**config.mk**
```make
export PLATFORM = ihp-sg13g2
export DESIGN_NAME = uart_tx
export DESIGN_NICKNAME = d
export VERILOG_FILES = /design/src/rtl/uart_pkg.sv /design/src/rtl/uart_baud_cnt.sv /design/src/rtl/uart_tx.sv
export SDC_FILE = /design/constraint.sdc
export NUM_CORES = 1
export LEC_CHECK = 0
export BUFFER_PORTS_ARGS = -buffer_cell sg13g2_buf_2
export CAP_MARGIN = 20
export CORE_MARGIN = 22
export CORE_UTILIZATION = 35
export CTS_BUF_LIST = sg13g2_buf_4
export CTS_CLUSTER_DIAMETER = 40
export DETAILED_ROUTE_END_ITERATION = 10
export PLACE_DENSITY_LB_ADDON = 0.15
export SYNTH_ARGS = -nofsm -noshare
export SYNTH_HDL_FRONTEND = slang
export SYNTH_HIERARCHICAL = 1
export SYNTH_SLANG_ARGS = --single-unit
```
**constraint.sdc**
```tcl
create_clock -name i_clk -period 4.2 [get_ports i_clk]
set_input_delay 0.42 -clock i_clk [delete_from_list [all_inputs] [get_ports i_clk]]
set_output_delay 0.42 -clock i_clk [all_outputs]
set_load 0.02 [all_outputs]
```
**src/rtl/uart_pkg.sv**
```systemverilog
// Shared UART definitions: transmitter FSM states and parity-mode encodings.
package uart_pkg;

  typedef enum logic [2:0] {
    S_IDLE,
    S_START,
    S_DATA,
    S_PARITY,
    S_STOP
  } uart_state_e;

  localparam int PARITY_NONE = 0;
  localparam int PARITY_EVEN = 1;
  localparam int PARITY_ODD  = 2;

endpackage

```
**src/rtl/uart_baud_cnt.sv**
```systemverilog
// Bit-period timer: flags the last clock of each ClksPerBit-long serial bit.
module uart_baud_cnt #(
  parameter int ClksPerBit = 16
) (
  input  logic i_clk,
  input  logic i_rst,
  input  logic i_clear,
  input  logic i_en,
  output logic o_bit_done
);

  localparam int CntW = $clog2(ClksPerBit);
  localparam logic [CntW-1:0] LastCnt = CntW'(ClksPerBit - 1);

  logic [CntW-1:0] r_cnt;

  always_ff @(posedge i_clk or posedge i_rst) begin
    if (i_rst) begin
      r_cnt <= '0;
    end else if (i_clear) begin
      r_cnt <= '0;
    end else if (i_en) begin
      r_cnt <= (r_cnt == LastCnt) ? '0 : r_cnt + 1'b1;
    end
  end

  // Must not depend on i_clear: the owner derives i_clear from this flag.
  assign o_bit_done = i_en && (r_cnt == LastCnt);

endmodule

```
**src/rtl/uart_tx.sv**
```systemverilog
// UART transmitter: pops characters from a FIFO and serialises start, data
// (LSB first), optional parity and stop bits on a registered line.
module uart_tx
  import uart_pkg::*;
#(
  parameter int DataWidth  = 8,
  parameter int ClksPerBit = 16,
  parameter int Parity     = 0,
  parameter int StopBits   = 1
) (
  input  logic                 i_clk,
  input  logic                 i_rst,
  input  logic                 i_tx_en,
  input  logic [DataWidth-1:0] i_fifo_data,
  input  logic                 i_fifo_empty,
  output logic                 o_fifo_rd_en,
  output logic                 o_tx,
  output logic                 o_busy
);

  if (DataWidth < 5 || DataWidth > 9) begin : g_bad_data_width
    $fatal(1, "uart_tx: DataWidth must be 5..9");
  end
  if (ClksPerBit < 2) begin : g_bad_clks_per_bit
    $fatal(1, "uart_tx: ClksPerBit must be >= 2");
  end
  if (Parity != PARITY_NONE && Parity != PARITY_EVEN && Parity != PARITY_ODD) begin : g_bad_parity
    $fatal(1, "uart_tx: Parity must be 0, 1 or 2");
  end
  if (StopBits != 1 && StopBits != 2) begin : g_bad_stop_bits
    $fatal(1, "uart_tx: StopBits must be 1 or 2");
  end

  localparam int BitW = $clog2(DataWidth);
  localparam logic [BitW-1:0] LastData = BitW'(DataWidth - 1);
  localparam logic [BitW-1:0] LastStop = BitW'(StopBits - 1);
  localparam logic            ParOdd   = (Parity == PARITY_ODD);

  uart_state_e          r_state;
  uart_state_e          w_next;
  logic [DataWidth-1:0] r_shift;
  logic [BitW-1:0]      r_bit_cnt;
  logic                 r_par;
  logic                 r_tx;
  logic                 w_rd_en;
  logic                 w_tx_next;
  logic                 w_bit_done;
  logic                 w_clear;
  logic                 w_en;

  assign w_en    = (r_state != S_IDLE);
  assign w_clear = (w_next != r_state);

  uart_baud_cnt #(
    .ClksPerBit(ClksPerBit)
  ) u_baud (
    .i_clk     (i_clk),
    .i_rst     (i_rst),
    .i_clear   (w_clear),
    .i_en      (w_en),
    .o_bit_done(w_bit_done)
  );

  always_ff @(posedge i_clk or posedge i_rst) begin
    if (i_rst) begin
      r_state <= S_IDLE;
    end else begin
      r_state <= w_next;
    end
  end

  // Pop is gated by reset so the FIFO never loses a word while held in reset.
  always_comb begin
    w_next  = r_state;
    w_rd_en = 1'b0;
    case (r_state)
      S_IDLE: begin
        if (i_tx_en && !i_fifo_empty && !i_rst) begin
          w_rd_en = 1'b1;
          w_next  = S_START;
        end
      end
      S_START:  if (w_bit_done) w_next = S_DATA;
      S_DATA: begin
        if (w_bit_done && r_bit_cnt == LastData) begin
          w_next = (Parity != PARITY_NONE) ? S_PARITY : S_STOP;
        end
      end
      S_PARITY: if (w_bit_done) w_next = S_STOP;
      S_STOP:   if (w_bit_done && r_bit_cnt == LastStop) w_next = S_IDLE;
      default:  w_next = S_IDLE;
    endcase
  end

  // Line value is chosen from the state being entered so o_tx aligns with r_state.
  always_comb begin
    w_tx_next = 1'b1;
    case (w_next)
      S_START:  w_tx_next = 1'b0;
      S_DATA:   w_tx_next = (r_state == S_DATA && w_bit_done) ? r_shift[1] : r_shift[0];
      S_PARITY: w_tx_next = r_par;
      default:  w_tx_next = 1'b1;
    endcase
  end

  always_ff @(posedge i_clk or posedge i_rst) begin
    if (i_rst) begin
      r_tx      <= 1'b1;
      r_shift   <= '0;
      r_bit_cnt <= '0;
      r_par     <= 1'b0;
    end else begin
      r_tx <= w_tx_next;
      if (w_clear) begin
        r_bit_cnt <= '0;
      end else if (w_bit_done) begin
        r_bit_cnt <= r_bit_cnt + 1'b1;
      end
      if (w_rd_en) begin
        r_shift <= i_fifo_data;
        r_par   <= (^i_fifo_data) ^ ParOdd;
      end else if (r_state == S_DATA && w_bit_done) begin
        r_shift <= r_shift >> 1;
      end
    end
  end

  assign o_tx         = r_tx;
  assign o_busy       = (r_state != S_IDLE);
  assign o_fifo_rd_en = w_rd_en;

endmodule

```
==> results.md, run 1 <==
- Die W: roughly 120 um
- Max IR drop VDD: between 7 and 8 mV
- CP Max Fanout: 8
- Share of cells above drive strength 1: 21.3%
- Vias in the first global route: 854
- N_diodes: 0
- Hold Path Origin: r_shift[7]
- Origin of the worst setup path: r_state[0]
- Max Freq: about 0.54 GHz
- Core region area: ~5400 sq um
- Biggest area consumer among synthesized cells: dfrbpq_1
- Outcome: finished clean
- Primary FF master, synth: dfrbpq_1
- Skew final: around 4.8 ps
- H-tree depth: 2
- Initial core utilization: 37.1%
- DRC Markers: 0
- Sw Pwr: ~150 uW
- Root buffer cell: buf_4
- Largest net degree at the start of global routing: 9
- Placed cells: approximately 120
- Synth Net Count: about 120
- Final wirelength: around 3000 um
- Max_cap viols: 0
- Die area: between 10000 and 15000 sq um
- CP endpoint: r_shift[1]
- Top cells by area, synth: dfrbpq_1, mux2_1, xnor2_1
- Number of DRC markers in iteration 0: 34
- Final ANT Viol Nets: 0
- Final setup vio count: 0
- Post-route setup TNS: 0 ps
- Clk slew on worst S/H paths: around 40 ps
- Critical Path Source Type: flop
- Crit. End Element: flop
- Count of pins over their slew limit: 0
- Netlist cell types: 25
- Max-fanout violation count: 0
- Register area: 980 sq um
- CP Class: reg -> reg
- WHS: 304 ps
- R2R cell count: 7
- Cells after synthesis: about 110
- TritonCTS clock tree: done
- Worst slew pin tran: between 400 and 500 ps
- Rows: 19
- Detailed Routing Iterations Pass 1: 3
- Syn Area/Cell: between 15 and 20 sq um
- Multi-input logic area: between 900 and 1000 sq um
- Fillers: ~350
- Initial antenna violation count: 0
- Area growth from synthesis to layout: 8.61%
- Hold Path Class: reg -> reg
- PwrDens: about 300 nW/um^2
- Logic pwr share: between 20% and 30%
- Die Span Y: ~120 um
- R2R Path End: r_shift[1]
- Sw Ratio: 22.7%
- Mapped Area: approximately 2000 sq um
- Synth top area share: 48.4%
- Routed vias: between 700 and 800
- WP data arrival: 1930 ps
- Min Tclk post-route: around 1900 ps
- # resized after CTS: 0
- DR WL/cell: 24.0 um
- # Post-CTS Setup Buffers: 0
- CTS Hold Bufs: 0
- Clock power frac: between 10% and 20%
- Cell with the most instances after synthesis: dfrbpq_1
- Slew HR: approximately 81%
- Critical Path RT: 4270 ps
- Synthesis-stage register bit count: 20
- Global-route wire length before repair: 4970 um
- Reg-to-reg setup timing slack: 2330 ps
- DP HPWL: around 2400 um
- Final hold violation count: 0
- Clk sinks: 20
- Final Non-Filler Cells: roughly 130
- Congestion Overflow GR: 0
- IO Port Bufs: 14
- GP Congestion: just over 0.5
- Sequential element share of the synthesized area: 48.4%
- Fin crit share: 44.4%
- Num CTS Buffers: 5
- Worst skew pair latency: ~190 ps
- RSZ-0062 raised after global routing: false
- Reg-to-reg startpoint: r_state[0]
- Sequential share of power: just over 60%
- IO Count: 15
- DR vias/cell: around 6.0
- Clk buf depth: 2
- Nets: 141
- Final core occ: between 40 and 50%
- Power Total: between 600 and 700 uW
- Total track usage: 3.26%
- Most frequent cells after synthesis: dfrbpq_1, mux2_1, nor2_1, xnor2_1
- Internal Power: 510 uW
- Synth Warn #: 4
- Leakage: around 0.21 uW
- TAP cells: 0
==> per-layer routing <==
metal / wire length (um) / vias to the layer above / GRT usage [%]
Metal5: 0 / - / 0
Metal2: 1530 / 339 / 7.75
Metal3: 1480 / 2 / 5.57
Metal1: - / 422 / -
Metal4: 31 / 0 / 0
==> sequential cells by signal (all words and copies together), names as in the netlist <==
| register | flops |
|---|---|
| r_shift | 8 |
| u_baud/r_cnt | 4 |
| r_bit_cnt | 3 |
| r_state | 3 |
| o_tx | 1 |
| r_par | 1 |
==> through the flow <==
step                      setup WS [ps]  instance area (sq um)
final                              2330                   2200
after global routing               2160                   2200
after CTS                          2320                   2200
after detailed placement           2330                   2120
after global placement             2390                   2120
after floorplan                    2660                   2020
==> layout make-up <==
cell class | count | share of cell area [%]
clock buffers | 5 | 3.30
repair buffers | 17 | 6.77
multi-input cells | 77 | 43.2
inverters | 8 | 2.15
flip-flops and latches | 20 | 44.6
==> worst min-delay path by stage <==
stage | cells after the start | slack (ps) | endpoint
final | 2 | 300 | r_shift[7]
after global routing | 2 | 330 | r_shift[7]
after CTS | 2 | 310 | r_shift[7]
after detailed placement | 2 | 290 | r_shift[7]
after global placement | 2 | 300 | r_shift[7]
after floorplan | 2 | 280 | r_shift[7]
==> layout by cell type (no fill, tap or decap), types with 5 or more instances in the layout <==
master and count:
buf_2 14, buf_4 5, nor2_1 10, inv_1 6
o21ai_1 6, dfrbpq_1 20, mux2_1 12, xnor2_1 10
nand2_1 6
==> logic make-up after synthesis <==
logic type	synth area share, %
xor+xnor	10.0
compound gates	6.55
simple gates	16.6
buf+inv	4.66
flops	48.4
mux	13.7
==> worst max-delay path, cell delays in order (launching register included) <==
cell and delay (ps):
dfrbpq_1 250, or3_2 170, nand3_1 130, nor2_1 300
inv_2 110, nor4_2 390, mux2_1 260, mux2_2 130
==> power groups by stage <==
| stage | clock, uW | combinational [uW] | sequential, uW |
|---|---|---|---|
| floorplan | 0 | 140 | 402 |
| global placement | 0 | 166 | 412 |
| detailed placement | 0 | 167 | 413 |
| CTS | 88.6 | 168 | 410 |
| global route | 94.9 | 184 | 417 |
| finish | 85.8 | 165 | 409 |
Note: power is estimated with default switching activity, not from simulation.
==> inputs of run 2 (changes only) <==
==> constraint.sdc (replaced) <==
create_clock -name i_clk -period 1.6 [get_ports i_clk]
set_input_delay 0.16 -clock i_clk [delete_from_list [all_inputs] [get_ports i_clk]]
set_output_delay 0.16 -clock i_clk [all_outputs]
set_load 0.02 [all_outputs]
==> results.md, run 2 (same netlist as run 1, synthesis figures left out) <==
- Rows: 19 (unchanged)
- RSZ-0062 raised after global routing: false
- Detailed Routing Iterations Pass 1: 4 (+1)
- Vias in the first global route: 840 (-1.6%)
- WHS: 152 ps (-153 ps)
- Routed vias: 772 (+1.2%)
- DP HPWL: 2410 um (+0.55%)
- Largest net degree at the start of global routing: 9 (unchanged)
- Slew HR: 90.5% (+9.2 points)
- Max IR drop VDD: 10.1 mV (+37%)
- Max-fanout violation count: 0 (unchanged)
- Max Used Layer: Metal4
- Fin crit share: between 90 and 100%
- Final hold violation count: 0 (unchanged)
- Nets: 145 (+2.8%)
- Clk slew on worst S/H paths: 40 ps (about the same)
- Commonest non-fill, non-tap cell in the layout: dfrbpq_1
- TAP cells: 0 (unchanged)
- Share of cells above drive strength 1: 22.1% (+0.88 points)
- Post-route setup TNS: 0 ps (unchanged)
- Sequential share of power: 61.9% (about the same)
- CP Max Fanout: 8 (unchanged)
- Metal4 wire len: 18 um (-42%)
- GP Congestion: 0.504 (+0.14%)
- Area growth from synthesis to layout: 10.2%
- Wl on Metal2: 1520 um (-0.98%)
- Root buffer cell: buf_4
- Final wirelength: 3070 um (+0.92%)
- Max FFs per register: 8 (unchanged)
- H-tree depth: 2 (unchanged)
- Sw Ratio: 22.7% (about the same)
- Count of pins over their slew limit: 0 (unchanged)
- Worst skew pair latency: 190 ps (about the same)
- Final setup vio count: 0 (unchanged)
- WP data arrival: 1300 ps (-630 ps)
- DR vias/cell: 5.89 (-1.9%)
- Initial core utilization: 37.1% (unchanged)
- Num CTS Buffers: 5 (unchanged)
- Sw Pwr: 396 uW (+160%)
- Clk sinks: 20 (unchanged)
- Hold Path Class: in -> reg
- PwrDens: 781 nW/um^2 (+160%)
- Skew final: 3.50 ps (-1.29 ps)
- Final ANT Viol Nets: 0 (unchanged)
- Global-route wire length before repair: 4960 um (-0.16%)
- Clock power frac: 12.5% (-0.5 points)
- Initial antenna violation count: 0 (unchanged)
- Leakage: 0.210 uW (-0.64%)
- Most frequent cells in the layout: dfrbpq_1, buf_2, mux2_1
- DRC Markers: 0 (unchanged)
- Biggest regs: r_shift: 8 flops, u_baud/r_cnt: 4 flops
- Die Span Y: 120 um (unchanged)
- Max Freq: ~0.68 GHz
- IO Count: 15 (unchanged)
- Metal3 Wirelength: 1540 um (+3.8%)
- Outcome: finished clean
- N_diodes: 0 (unchanged)
- DR WL/cell: 23.5 um (-2.2%)
- Clk buf depth: 2 (unchanged)
- Logic pwr share: 25.5% (+0.5 points)
- Min Tclk post-route: roughly 1500 ps
- Core region area: 5450 sq um (unchanged)
- Critical Path RT: 1440 ps (-2830 ps)
- CP Class: reg -> out
- Worst slew pin tran: 238 ps (-231 ps)
- IO Port Bufs: 14 (unchanged)
- Die area: 14400 sq um (unchanged)
- Total track usage: 3.26% (-0.0072 points)
- Die W: 120 um (unchanged)
- Crit. End Element: output pin
- Max_cap viols: 0 (unchanged)
- # Post-CTS Setup Buffers: 0 (unchanged)
- Internal Power: 1350 uW (+160%)
- Congestion Overflow GR: 0 (unchanged)
- Top reg by flops: r_shift
- Critical Path Source Type: flop
- Number of DRC markers in iteration 0: 61 (+79%)
- TritonCTS clock tree: done
==> run 2: changes by cell type in the layout (fill, tap and decap cells not counted), sizes merged <==
cell  delta
buf      +4
==> run 2: final cells by class <==
type | instances | area (sq um)
Timing Repair Buffer | 21 | 181
Inverter | 8 | 47.2
Clock buffer | 5 | 72.6
Fill cell | 345 | 3220
Multi-Input combinational cell | 77 | 949
Sequential cell | 20 | 980
==> run 2: final timing paths <==
kind / startpoint / depth (start not counted) / slack (ps) / to
max: r_state[0] / 5 / 140 / o_fifo_rd_en
min: i_fifo_data[7] / 3 / 150 / r_shift[7]
max reg2reg: r_state[0] / 8 / 140 / r_shift[6]
min reg2reg: r_par / 2 / 310 / r_par
max in group asynchronous: i_rst / 3 / 1120 / r_shift[2]
min in group asynchronous: i_rst / 2 / 260 / u_baud/r_cnt[0]
==> run 2: power by group through the flow <==
| stage | registers (uW) | logic, uW | clock network [uW] |
|---|---|---|---|
| floorplan | 1060 | 367 | 0 |
| global placement | 1080 | 439 | 0 |
| finish | 1080 | 444 | 219 |
| detailed placement | 1090 | 447 | 0 |
| global route | 1100 | 494 | 246 |
| CTS | 1080 | 450 | 227 |
==> run 2: critical path, stage by stage (launching register included) <==
cell and delay (ps):
dfrbpq_1 230, or3_2 200, buf_1 130, nor4_2 210
buf_2 210, buf_2 130
==> run 2: stage by stage <==
step | power [uW] | util [%] | worst slack [ps] | instances | instance area (sq um)
after global placement | 1520 | 39.5 | 140 | 126 | 2150
after global routing | 1840 | 40.9 | 7.70 | 131 | 2230
final | 1740 | 40.9 | 136 | 131 | 2230
after CTS | 1760 | 40.9 | 49.4 | 131 | 2230
after detailed placement | 1530 | 39.5 | 126 | 126 | 2150
after floorplan | 1420 | - | 56.8 | 107 | 2020
==> run 2: per-layer routing <==
metal   track usage [%]  vias to the layer above
Metal3             5.77                        6
Metal1                -                      427
Metal5                0                        -
Metal4                0                        0
Metal2             7.45                      339
==> run 2: repair_timing <==
action / 4_1_cts / 5_1_grt
resized for setup: 0 / 2
hold buffers: 0 / 0
setup endpoints to repair: 0 / 6
